### src/rtl/logic_bist_pkg.sv
// logic_bist_pkg: shared op and FSM state encodings for the logic BIST block.
package logic_bist_pkg;
   typedef enum logic [1:0] {IDLE = 2'd0, RUN = 2'd1, DONE = 2'd2} state_e;
   typedef enum logic [2:0] {
      OP_OR   = 3'd0,
      OP_NOTA = 3'd1,
      OP_NAND = 3'd2,
      OP_NOR  = 3'd3,
      OP_XNOR = 3'd4,
      OP_XOR  = 3'd5,
      OP_AND  = 3'd6,
      OP_BUFA = 3'd7
   } op_e;
endpackage

### src/rtl/logic_unit.sv
// logic_unit: bitwise gate function under test, selected by op.
module logic_unit
   import logic_bist_pkg::*;
#(
   parameter int WIDTH = 2
) (
   input  logic [WIDTH-1:0] a,
   input  logic [WIDTH-1:0] b,
   input  logic [2:0]       op,
   output logic [WIDTH-1:0] y
);
   always_comb begin
      case (op_e'(op))
         OP_OR:   y = a | b;
         OP_NOTA: y = ~a;
         OP_NAND: y = ~(a & b);
         OP_NOR:  y = ~(a | b);
         OP_XNOR: y = ~(a ^ b);
         OP_XOR:  y = a ^ b;
         OP_AND:  y = a & b;
         default: y = a;
      endcase
   end
endmodule

### src/rtl/logic_bist.sv
// logic_bist: exhaustive vector sweep of logic_unit with MISR signature compaction.
module logic_bist
   import logic_bist_pkg::*;
#(
   parameter int               WIDTH = 2,
   parameter int               SIG_W = 16,
   parameter logic [SIG_W-1:0] POLY  = 16'h1021,
   parameter logic [SIG_W-1:0] SEED  = '1
) (
   input  logic             clk,
   input  logic             rst_n,
   input  logic             start,
   input  logic [2:0]       op,
   input  logic [SIG_W-1:0] expected,
   output logic [WIDTH-1:0] vec_a,
   output logic [WIDTH-1:0] vec_b,
   output logic [WIDTH-1:0] result,
   output logic             busy,
   output logic             done,
   output logic             pass,
   output logic [SIG_W-1:0] signature
);
   localparam int CW = 2 * WIDTH;
   state_e           state_q, state_d;
   logic [CW-1:0]    cnt_q, cnt_d;
   logic [SIG_W-1:0] sig_q, sig_d, exp_q, exp_d;
   logic [2:0]       op_q, op_d;
   logic             pass_q, pass_d, done_q, start_q, go, last;
   // start is edge-qualified so a held request yields a single run
   assign go        = start & ~start_q;
   assign last      = &cnt_q;
   assign {vec_a, vec_b} = cnt_q;
   assign signature = sig_q;
   assign pass      = pass_q;
   assign done      = done_q;
   logic_unit #(.WIDTH(WIDTH)) u_logic_unit (.a(vec_a), .b(vec_b), .op(op_q), .y(result));
   always_ff @(posedge clk or negedge rst_n) begin
      if (!rst_n) state_q <= IDLE;
      else        state_q <= state_d;
   end
   always_comb begin
      state_d = state_q;
      case (state_q)
         IDLE:    state_d = go ? RUN : IDLE;
         RUN:     state_d = last ? DONE : RUN;
         default: state_d = IDLE;
      endcase
   end
   always_comb busy = (state_q != IDLE);
   always_comb begin
      cnt_d  = cnt_q;
      sig_d  = sig_q;
      op_d   = op_q;
      exp_d  = exp_q;
      pass_d = pass_q;
      if (state_q == IDLE && go) begin
         cnt_d  = '0;
         sig_d  = SEED;
         op_d   = op;
         exp_d  = expected;
         pass_d = 1'b0;
      end else if (state_q == RUN) begin
         cnt_d = cnt_q + CW'(1);
         sig_d = {sig_q[SIG_W-2:0], 1'b0} ^ (sig_q[SIG_W-1] ? POLY : '0) ^ SIG_W'(result);
      end else if (state_q == DONE) begin
         pass_d = (sig_q == exp_q);
      end
   end
   always_ff @(posedge clk or negedge rst_n) begin
      if (!rst_n) begin
         cnt_q   <= '0;
         sig_q   <= SEED;
         op_q    <= '0;
         exp_q   <= '0;
         pass_q  <= 1'b0;
         done_q  <= 1'b0;
         start_q <= 1'b0;
      end else begin
         cnt_q   <= cnt_d;
         sig_q   <= sig_d;
         op_q    <= op_d;
         exp_q   <= exp_d;
         pass_q  <= pass_d;
         done_q  <= (state_q == DONE);
         start_q <= start;
      end
   end
endmodule

### config.mk
export PLATFORM = asap7
export DESIGN_NAME = logic_bist
export DESIGN_NICKNAME = d
export VERILOG_FILES = /design/src/rtl/logic_bist_pkg.sv /design/src/rtl/logic_unit.sv /design/src/rtl/logic_bist.sv
export SDC_FILE = /design/constraint.sdc
export NUM_CORES = 1
export LEC_CHECK = 0
export ABC_AREA = 1
export ABC_CLOCK_PERIOD_IN_PS = 620
export BUFFER_PORTS_ARGS = -buffer_cell BUFx2_ASAP7_75t_R
export CORE_ASPECT_RATIO = 0.7
export CORE_UTILIZATION = 55
export CORNER = TC
export CTS_CLUSTER_SIZE = 20
export DETAILED_ROUTE_END_ITERATION = 8
export HOLD_SLACK_MARGIN = 12.0
export PLACE_DENSITY = 0.86
export SLEW_MARGIN = 0
export SYNTH_ARGS = -nofsm -noshare
export SYNTH_HDL_FRONTEND = slang
export SYNTH_SLANG_ARGS = --single-unit
### constraint.sdc
# times in ps, capacitances in fF
create_clock -name clk -period 620 [get_ports clk]
set_clock_uncertainty 15 [all_clocks]
set_input_delay 93 -clock clk [delete_from_list [all_inputs] [get_ports clk]]
set_output_delay 93 -clock clk [all_outputs]
set_load 2 [all_outputs]
# After elaboration in Yosys (flattened, before gate mapping)
# Index checks and enable logic that the tools add are counted.
# Widths: inputs -> output; s select.
# op_classes
addsub	1
mul	0
n_div	0
order_cmp	0
eq_ne	10
n_shift	0
muxes	12
bitwise	11
reduce_logical	8
# op_table
operator	count
$mux 16	2
$eq 16x16->1	1
$xor 16x13->16	1
$xor 16x2->16	1
$pmux 2 s7	1
$mux 13	1
$eq 3x3->1 const B	3
$mux 4	2
$not 2->2	4
$eq 3x2->1 const B	2
$reduce_bool 2->1	3
$add 4x1->4 const B	1
$mux 1	4
$pmux 2 s2	1
$reduce_and 4->1	1
$eq 3x1->1 const B	1
$logic_not 3->1	1
$and 2x2->2	1
$eq 2x1->1 const B	1
$eq 2x2->1 const B	1
$logic_not 2->1	1
$mux 2	1
$ne 2x2->1 const B	1
$or 2x2->2	1
other kinds (5)	5
# totals
reg_bits	44
latchBits	0
ramBits	0
romBits	0
word_cells	50
mem_count	0

# Longest topological paths before layout
# Gate-level depths: netlist of the first run.
# logic_depth
ltp_word	6
ltp_mapped	9
depth_no_buf	8

# Cells and area by module
# From an unflattened synthesis of the first run, not the netlist that was laid out.
# unflattened
cells_unflattened	252
hier_area_um2	37.514
# by_module_without_submodules
mod	n_inst	cells_per_inst	area_per_inst_um2
logic_bist	1	202	31.551
logic_unit	1	50	5.963

# Worst setup path before layout of the first run
# Ideal clock, no wire load.
# synth_path
path_type	register to output
from	reg op_q[1]
to	out result[0]
arrival_ps	190.2
t_required_ps	512.0
slack_ps	321.8
path_stages_with_launch	7
path_cell_list	DFFASRHQNx1 > INVx2 > NOR2x1 > NAND3x1 > NAND2x1 > NOR2x2 > NAND2x2
# synth_via
elab_chain_len	2
# synth_rtl
item	line	rtl
from (decl)	logic_bist.sv:27	logic [2:0] op_q, op_d;
from (signal assigned)	logic_bist.sv:81	op_q <= op_d;
$eq 3x3->1, or another cell as far along	logic_unit.sv:13	case (op_e'(op))
$pmux 2 s7 *	logic_unit.sv:13	
to (decl)	logic_bist.sv:17	output logic [WIDTH-1:0] result,
# Mark *: on every way between the ends. The rest lies on a longest branch, timed or not.

# Final worst setup path of the first run
# layout_path
from	reg op_q[2]
to	out result[0]
# Same word-level chain as after synthesis.

==> results.md, run 1 <==
* Antenna cells at 0
* Setup Total Neg Slack at 0 ps
* Hold EP: start_q
* Final WL at between 600 and 700 um
* Nets at 358
* Number of global-route vias before repair at 2176
* Via count at between 2000 and 2500
* Die height at 8.929 um
* Tcrit/Tclk final at 68.42%
* Clock slew at reported path FFs at between 30 and 40 ps
* Largest net degree at the start of global routing at 50
* ANT nets after route at 0
* Leakage at 26.34 nW
* Residual DRC at 0
* Gate Count Post-Synth at between 200 and 300
* RSZ-0062 raised after global routing: no
* Top cells by area, synth: DFFASRHQNx1, AO21x1, XOR2x2
* Vias per inst at approximately 6.2
* Startpoint Class: flip-flop
* M2 GRT Util at 20.37%
* DR pass1 iterations at 3
* Core area at about 66 um^2
* M4 usage at 3.345%
* Post-cts sizing count at 0
* Crit end category: output pin
* Hold_sp: start
* Initial drt markers at ~100
* Setup CP Type: flip-flop to output pin
* Initial core utilization at 56.88%
* Hold buffers post-CTS at 0
* Most instantiated library cell after synthesis: AO21x1
* Fmax at 2357 MHz
* Post-synth top cells: AO21x1, DFFASRHQNx1, INVx1
* Period minus WS final at between 400 and 500 ps
* Final total power at 556.2 uW
* Area share of the largest cell type after synthesis at 44.20%
* Port Buffers at 46
* R2R setup slack at 261 ps
* Mapped cell area at 37.73 um^2
* Critical R2R Capture: cnt_q[1]
* Post-synthesis sequential area ratio at between 40 and 50%
* Final std cells w/o fill at 386
* R2r worst-path depth at 5
* Max cap viols at 0
* Per-cell routed wire length at between 1.5 and 2 um
* Routability cong. at 0.5510
* Worst EP required at 512 ps
* Clk buf depth at 2
* Worst-skew pair later-pin latency at 55 ps
* First-pass GRT wire length at a little over 1 mm
* DP Cell Count at between 300 and 400
* HP Class: primary input to flip-flop
* Yosys top cell by area: DFFASRHQNx1
* Max-slew violation count at 0
* CTS Buf Count at 5
* Outcome: finished clean
* Worst reg2reg startpoint: state_q[0]
* Ports at 47
* Die area at 106.2 um^2
* M3 usage at between 10% and 20%
* Peak supply drop at 3.159 mV
* Setup bufs post-CTS at 0
* Clock sinks at 44
* Critical-path maximum fanout at 9
* Avg Cell Area, Syn at 0.1486 um^2
* Layout area overhead at 15.34%
* Data arrival, critical path at 316 ps
* Layout cell share with drive strength beyond 1 at between 20% and 30%
* Most used DFF post-synth: DFFASRHQNx1
* GRT Overall Usage at 7.815%
* Post-DP HPWL at a little under 500 um
* Warnings from Yosys at 1
* Die Span X at roughly 12 um
* FP Rows at 25
* CTS tree: built
* Grt ovf at 0
* Headroom to the max-slew limit at a little under a third
* Root Buffer: BUFx2
* H-tree Lvls at 2
* Slew at the pin closest to its max-slew limit at between 200 and 250 ps
* Unique masters post-synth at 29
* Number of synthesized register bits at 44
* Final hold vios at 0
* Pwr dens at 12780 nW/um^2
* Global routing's busiest layer: M2
* Worst hold path cell count at 1
* Synth async-reset ratio at 100.0%
* Final setup viols at 0
-- cell families (layout without fill, tap and decap cells) --
| family | count (synthesis) | after routing | synth area share (%) |
|---|---|---|---|
| buffers and inverters | 47 | 86 | 8.269 |
| DFF | 44 | 44 | 44.20 |
| and+or+nand+nor | 80 | 80 | 22.99 |
| xor gates and xnor gates | 24 | 24 | 10.43 |
| other | 1 | 44 | 0.1159 |
| AOI/OAI and AO/OA | 58 | 58 | 13.99 |
-- metal layers --
metal / routed length, um / share of wire [%]
M2: 240 / 38
M3: 274 / 43
M4: 99 / 16
M5: 22 / 3.5
M6: 0 / 0
M7: 0 / 0
-- flip-flops by register name, summed over array words and instances, names as in the netlist --
| register | flops |
|---|---|
| pass | 1 |
| cnt_q | 4 |
| signature | 16 |
| state_q | 2 |
| start_q | 1 |
| exp_q | 16 |
| done | 1 |
| op_q | 3 |
-- cell usage in the layout (no fill, tap or decap), types with 3 or more instances in the layout --
| master | n |
|---|---|
| XOR2x2 | 18 |
| INVx1 | 28 |
| BUFx2 | 52 |
| NAND2x2 | 4 |
| OAI21x1 | 3 |
| AO21x1 | 50 |
| NOR2x1 | 22 |
| NAND2x1 | 20 |
| TIEHIx1 | 44 |
| AO32x1 | 3 |
| XOR2x1 | 4 |
| DFFASRHQNx1 | 44 |
| NOR2x2 | 8 |
| INVx2 | 3 |
| OR3x1 | 5 |
| NAND3x1 | 10 |
| AND3x1 | 3 |
-- cell type report --
type                       count  area (um^2)
multi-input combinational    162        17.89
tap                           50        1.458
sequential                    44        16.68
inverter                      33        1.575
tie                           44        1.925
fill                         342        22.82
clock buffer                   7       0.6415
timing repair buffer          46        3.353
-- critical path: stages, from the launching register on --
cell and delay, ps:
DFFASRHQNx1 122, NOR3x1 51, NAND2x1 22, NAND2x1 12, NOR2x1 17, NAND2x2 13
BUFx2 23
-- per-stage QoR --
| step | hold slack, ps | area [um^2] | util, % | setup WS, ps |
|---|---|---|---|---|
| floorplan | 51.33 | 39.61 | - | 321.8 |
| global placement | 56.91 | 42.88 | 64.64 | 258.6 |
| detailed placement | 56.89 | 42.88 | 64.64 | 251.3 |
| CTS | 19.57 | 43.52 | 65.60 | 197.2 |
| global route | 16.77 | 43.52 | 65.60 | 184.5 |
| finish | 21.10 | 43.52 | 65.60 | 195.8 |
-- how the worst max path moves through the flow --
stage / startpoint / end / slack, ps / cells past startpoint
6_report: op_q[2] / result[0] / 196 / 6
3_3_place_gp: start / cnt_q[2] / 259 / 5
3_5_place_dp: start / cnt_q[1] / 251 / 5
4_1_cts: op_q[2] / result[0] / 197 / 6
5_1_grt: op_q[2] / result[1] / 185 / 6
2_1_floorplan: op_q[1] / result[0] / 322 / 6
-- report_power, final --
| group | internal (mW) | switching [mW] | leakage [nW] |
|---|---|---|---|
| Combinational | 0.165 | 0.154 | 18.0 |
| Clock | 0.0165 | 0.0254 | 0.716 |
| Sequential | 0.140 | 0.0556 | 7.60 |
Power figures use the tool's default switching activity.
==> run 2: changes to the inputs <==
--- a/config.mk
+++ b/config.mk
@@ -6,7 +6,7 @@
 export NUM_CORES = 1
 export LEC_CHECK = 0
 export ABC_AREA = 1
-export ABC_CLOCK_PERIOD_IN_PS = 620
+export ABC_CLOCK_PERIOD_IN_PS = 400
 export BUFFER_PORTS_ARGS = -buffer_cell BUFx2_ASAP7_75t_R
 export CORE_ASPECT_RATIO = 0.7
 export CORE_UTILIZATION = 55
==> constraint.sdc (replaced) <==
# times in ps, capacitances in fF
create_clock -name clk -period 400 [get_ports clk]
set_clock_uncertainty 15 [all_clocks]
set_input_delay 60 -clock clk [delete_from_list [all_inputs] [get_ports clk]]
set_output_delay 60 -clock clk [all_outputs]
set_load 2 [all_outputs]
==> results.md, run 2 (synthesis results as in run 1) <==
* Layout area overhead at 19.63%
* Filler cells at 331
* Crit end category: output pin
* Residual DRC at 0
* RSZ-0062 raised after global routing: no
* Die area at ~110 um^2
* Initial core utilization at around 57%
* Routability cong. at 0.5716
* Largest net degree at the start of global routing at 34
* Nets at 379
* Vias per inst at 6.324
* Post-DP HPWL at 509.7 um
* Worst-skew pair later-pin latency at 55 ps
* Core area at 66.34 um^2
* Leakage at 27.95 nW
* Slew at the pin closest to its max-slew limit at about 190 ps
* GRT Overall Usage at 8.138%
* Period minus WS final at about 390 ps
* Tcrit/Tclk final at about 97%
* Die height at 8.929 um
* Headroom to the max-slew limit at 40.92%
* Max-slew violation count at 0
* Peak supply drop at 5.092 mV
* Layout cell share with drive strength beyond 1 at 32.68%
* Via count at 2580
* Worst-path cell chain: INVx4 > NOR2x2 > NAND2x1 > NAND2x1 > NOR2x2 > NAND2x2 > BUFx2
* Per-cell routed wire length at 1.669 um
* HP Class: primary input to flip-flop
* Hold_sp: op[1]
* Post-cts sizing count at 0
* Max cap viols at 0
* Port Buffers at 46
* R2r worst-path depth at 4
* Register area at roughly 17 um^2
* First-pass GRT wire length at around 1.1 mm
* Final hold vios at 0
* FP Rows at 25
* Number of global-route vias before repair at 2329
* Ports at 47
* Data arrival, critical path at 313 ps
* Grt ovf at 0
* Pwr dens at 19280 nW/um^2
* CTS Buf Count at 5
* Outcome: finished clean
* Clk buf depth at 2
* Startpoint Class: flip-flop
* Worst reg2reg startpoint: state_q[0]
* Multi-input gate area at 17.89 um^2
* Worst hold path cell count at 3
* Hold_ws at roughly 16 ps
* R2R setup slack at 84 ps
* ANT nets after route at 0
* Clock slew at reported path FFs at 39 ps
* Slowest cell on crit path: DFFASRHQNx1
* Dpl cell area at 43.14 um^2
* Worst EP required at 325 ps
* Antenna cells at 0
* H-tree Lvls at 2
* Setup ws final at 12.08 ps
* Final instance area at 45.14 um^2
* Setup Total Neg Slack at 0 ps
* Die Span X at 11.90 um
* Hold EP: op_q[1]
* Commonest non-fill, non-tap cell in the layout: BUFx2
* Clock sinks at 44
* Final setup viols at 0
* DP Cell Count at 382
* Critical R2R Capture: cnt_q[2]
* Setup CP Type: flip-flop to output pin
* Initial drt markers at 70
* Root Buffer: BUFx2
* Slowest stage delay, CP at between 100 and 150 ps
* Critical-path maximum fanout at 9
* CTS tree: built
* Final WL at 681 um
* Fmax at 2578 MHz
* Final std cells w/o fill at 408
* DR pass1 iterations at 2
* Pre-CTS WS at 76.83 ps
* Leading cell types in the layout, fill and taps excluded: BUFx2, AO21x1, DFFASRHQNx1, TIEHIx1, INVx1
run 2: cell types whose count changed in the layout (fill, tap and decap cells not counted), sizes merged:
cell	previous run	this run
BUF	53	75
run 2: final cells by class:
class	count	share of cell area, %
multi-input combinational	162	39.63
sequential	44	36.95
timing repair buffer	67	10.92
tie	44	4.264
inverter	33	3.488
tap	50	3.230
clock buffer	8	1.518
run 2: report_power, final:
group | switching (mW) | internal (mW) | total [mW]
sequential | 0.0869 | 0.218 | 0.304
clock | 0.0401 | 0.0260 | 0.0661
combinational | 0.241 | 0.259 | 0.500
total | 0.368 | 0.503 | 0.870
run 2: metrics by stage:
stage | total power, mW | utilization [%]
finish | 0.8705 | 68.04
global route | 0.9018 | 68.04
CTS | 0.8723 | 68.04
detailed placement | 0.8063 | 65.03
global placement | 0.7971 | 65.03
floorplan | 0.7385 | -
run 2: worst max-delay path by stage:
stage / cells past startpoint / slack [ps] / start / to
after floorplan: 8 / 128 / op_q[1] / signature[0]
after global placement: 6 / 84 / op_q[2] / result[0]
after detailed placement: 6 / 77 / op_q[2] / result[1]
after CTS: 6 / 11 / op_q[2] / result[1]
after global routing: 6 / 0.3 / op_q[2] / result[1]
final: 7 / 12 / op_q[2] / result[0]
run 2: routing by layer:
layer  global-route usage [%]  vias up  wire, um
M7                          0        -         0
M6                          0        0         0
M4                      3.268       28        96
M1                          -      954         -
M2                      19.54     1400       254
M3                      15.01      198       306
M5                      2.232        0        24
run 2: what timing repair did:
item	4_1_cts	5_1_grt
setup endpoints to repair	0	0
endpoints found under the hold margin	17	0
setup buffers	0	0
hold buffers	18	0
run 2: worst max-delay path, delay by kind of cell (launching register included):
kind	cells	cell delay, ps
buf+inv	2	56
simple gates	5	80
flops	1	121
==> run 3: changes to the inputs <==
--- a/config.mk
+++ b/config.mk
@@ -11,6 +11,7 @@
 export CORE_ASPECT_RATIO = 0.7
 export CORE_UTILIZATION = 55
 export CORNER = TC
+export CTS_BUF_LIST = BUFx4_ASAP7_75t_R BUFx8_ASAP7_75t_R
 export CTS_CLUSTER_SIZE = 20
 export DETAILED_ROUTE_END_ITERATION = 8
 export HOLD_SLACK_MARGIN = 12.0
@@ -18,4 +19,6 @@
 export SLEW_MARGIN = 0
 export SYNTH_ARGS = -nofsm -noshare
 export SYNTH_HDL_FRONTEND = slang
+export SYNTH_HIERARCHICAL = 1
+export SYNTH_MINIMUM_KEEP_SIZE = 0
 export SYNTH_SLANG_ARGS = --single-unit
==> results.md, run 3 <==
* Post-cts sizing count at 0
* Peak supply drop at about 4.9 mV
* FP Rows at 25
* Post-DP HPWL at 500.7 um
* Die area at 105.8 um^2
* Initial core utilization at 56.55%
* Core area at 66.34 um^2
* Clock slew at reported path FFs at 27 ps
* Die height at 8.910 um
* Warnings from Yosys at 33
* Setup Total Neg Slack at 0 ps
* Unique masters post-synth at 30
* Avg Cell Area, Syn at 0.1489 um^2
* Antenna cells at 0
* Residual DRC at 0
* Largest net degree at the start of global routing at 45
* Headroom to the max-slew limit at 31.10%
* Most instantiated library cell after synthesis: AO21x1
* Final setup viols at 0
* Initial drt markers at 74
* Startpoint Class: flip-flop
* Critical-path maximum fanout at 7
* Top cells by area, synth: DFFASRHQNx1, AO21x1, NOR2x1
* Most used DFF post-synth: DFFASRHQNx1
* Outcome: finished clean
* Final hold vios at 0
* Final std cells w/o fill at slightly above 400
* Yosys top cell by area: DFFASRHQNx1
* RSZ-0062 raised after global routing: no
* Ports at 47
* Worst reg2reg startpoint: op_q[2]
* Final Util at 67.87%
* Fmax at 2604 MHz
* Root Buffer: BUFx4
* Post-synth top cells: AO21x1, DFFASRHQNx1, INVx1, NOR2x1, NAND2x1
* M2 Wirelength at roughly 250 um
* Via count at 2557
* Port Buffers at 46
* CTS Buf Count at 5
* Number of global-route vias before repair at 2348
* Area share of the largest cell type after synthesis at approximately 44%
* Leakage at between 20 and 30 nW
* Clk buf depth at 2
* Crit end category: output pin
* ANT nets after route at 0
* H-tree Lvls at 2
* DR WL M3 at 310 um
* Routability cong. at approximately 0.54
* Setup CP Type: flip-flop to output pin
* Post-synthesis sequential area ratio at 44.46%
* Vias per inst at 6.252
* Synth async-reset ratio at between 90% and 100%
* Die Span X at 11.87 um
* Tcrit/Tclk final at 96.00%
* CTS tree: built
* GRT Overall Usage at under 10%
* Clock sinks at 44
* First-pass GRT wire length at ~1.1 mm
* Layout cell share with drive strength beyond 1 at 33.15%
* Leading cell types in the layout, fill and taps excluded: BUFx2, AO21x1, DFFASRHQNx1, TIEHIx1
* Commonest non-fill, non-tap cell in the layout: BUFx2
* DR pass1 iterations at 3
* Mapped cell area at 37.51 um^2
* Number of synthesized register bits at 44
* Layout area overhead at 20.02%
* Worst EP required at roughly 330 ps
* Max-slew violation count at 0
* Crit. Startpoint: op_q[2]
* HP Class: primary input to flip-flop
* Per-cell routed wire length at 1.655 um
* Nets at 381
* Pwr dens at 19260 nW/um^2
* DP Cell Count at 381
* Max cap viols at 0
* M4 wire length at 91 um
* Worst-skew pair later-pin latency at 58 ps
* Hold_sp: expected[8]
* Slew at the pin closest to its max-slew limit at 220.5 ps
* Data arrival, critical path at 309 ps
* Gate Count Post-Synth at between 200 and 300
* Period minus WS final at between 300 and 400 ps
* Final WL at 677 um
* Grt ovf at 0
-- run 3: path summary, 6_finish.rpt --
check,endpoint,slack (ps),depth (start not counted)
min reg2reg,pass,54,2
max reg2reg,signature[0],76,10
min,exp_q[8],20,3
max in group asynchronous,signature[6],246,1
max,result[0],16,8
min in group asynchronous,exp_q[14],23,1
-- run 3: what timing repair did --
| item | CTS | global route |
|---|---|---|
| setup buffers | 0 | 0 |
| hold buffers | 21 | 0 |
| hold endpoints to repair | 20 | 0 |
| setup endpoints to repair | 0 | 0 |
-- run 3: final cells by class --
| type | instances | area (um^2) |
|---|---|---|
| inverters | 32 | 1.604 |
| multi-input cells | 163 | 17.58 |
| tie cells | 44 | 1.925 |
| fillers | 328 | 21.32 |
| clock buffers | 5 | 0.5103 |
| well taps | 50 | 1.458 |
| repair buffers | 69 | 5.118 |
| flip-flops and latches | 44 | 16.68 |
| clock inverters | 2 | 0.1458 |
-- run 3: where the power goes --
group | switching (mW) | internal, mW
sequential | 0.0548 | 0.218
combinational | 0.263 | 0.263
clock | 0.0429 | 0.0249
-- run 3: kinds of logic after synthesis --
family | Yosys count | share of synthesized area, %
AOI/OAI and AO/OA | 61 | 15.12
xor gates and xnor gates | 21 | 8.978
buffers and inverters | 44 | 8.550
DFF | 44 | 44.46
other | 1 | 0.1166
and+or+nand+nor | 81 | 22.77
-- run 3: worst max-delay path: stages (launching register included) --
cell and delay, ps:
DFFASRHQNx1 68, INVx1 54, INVx8 23, NOR3x1 22, NAND2x1 14, NAND2x1 18
NOR2x2 16, NAND2x2 13, BUFx2 23
-- run 3: per-stage QoR --
step                      instance area (um^2)  total power [mW]  hold slack, ps  setup slack (ps)
after detailed placement                 42.84            0.7992           52.41             77.15
after CTS                                45.02            0.8674           21.37             15.86
after global routing                     45.02            0.8963           19.95             3.887
final                                    45.02            0.8669           20.48             16.01
after floorplan                          39.40            0.7288           18.33             89.92
after global placement                   42.84            0.7911           52.40             85.81
-- run 3: metal layers --
layer	global-route usage (%)	share of wire [%]	vias up
M1	-	-	969
M2	18.88	37	1379
M3	15.34	46	176
M4	3.230	13	31
M5	2.245	3.1	2
M6	0	0	0
M7	0	0	-
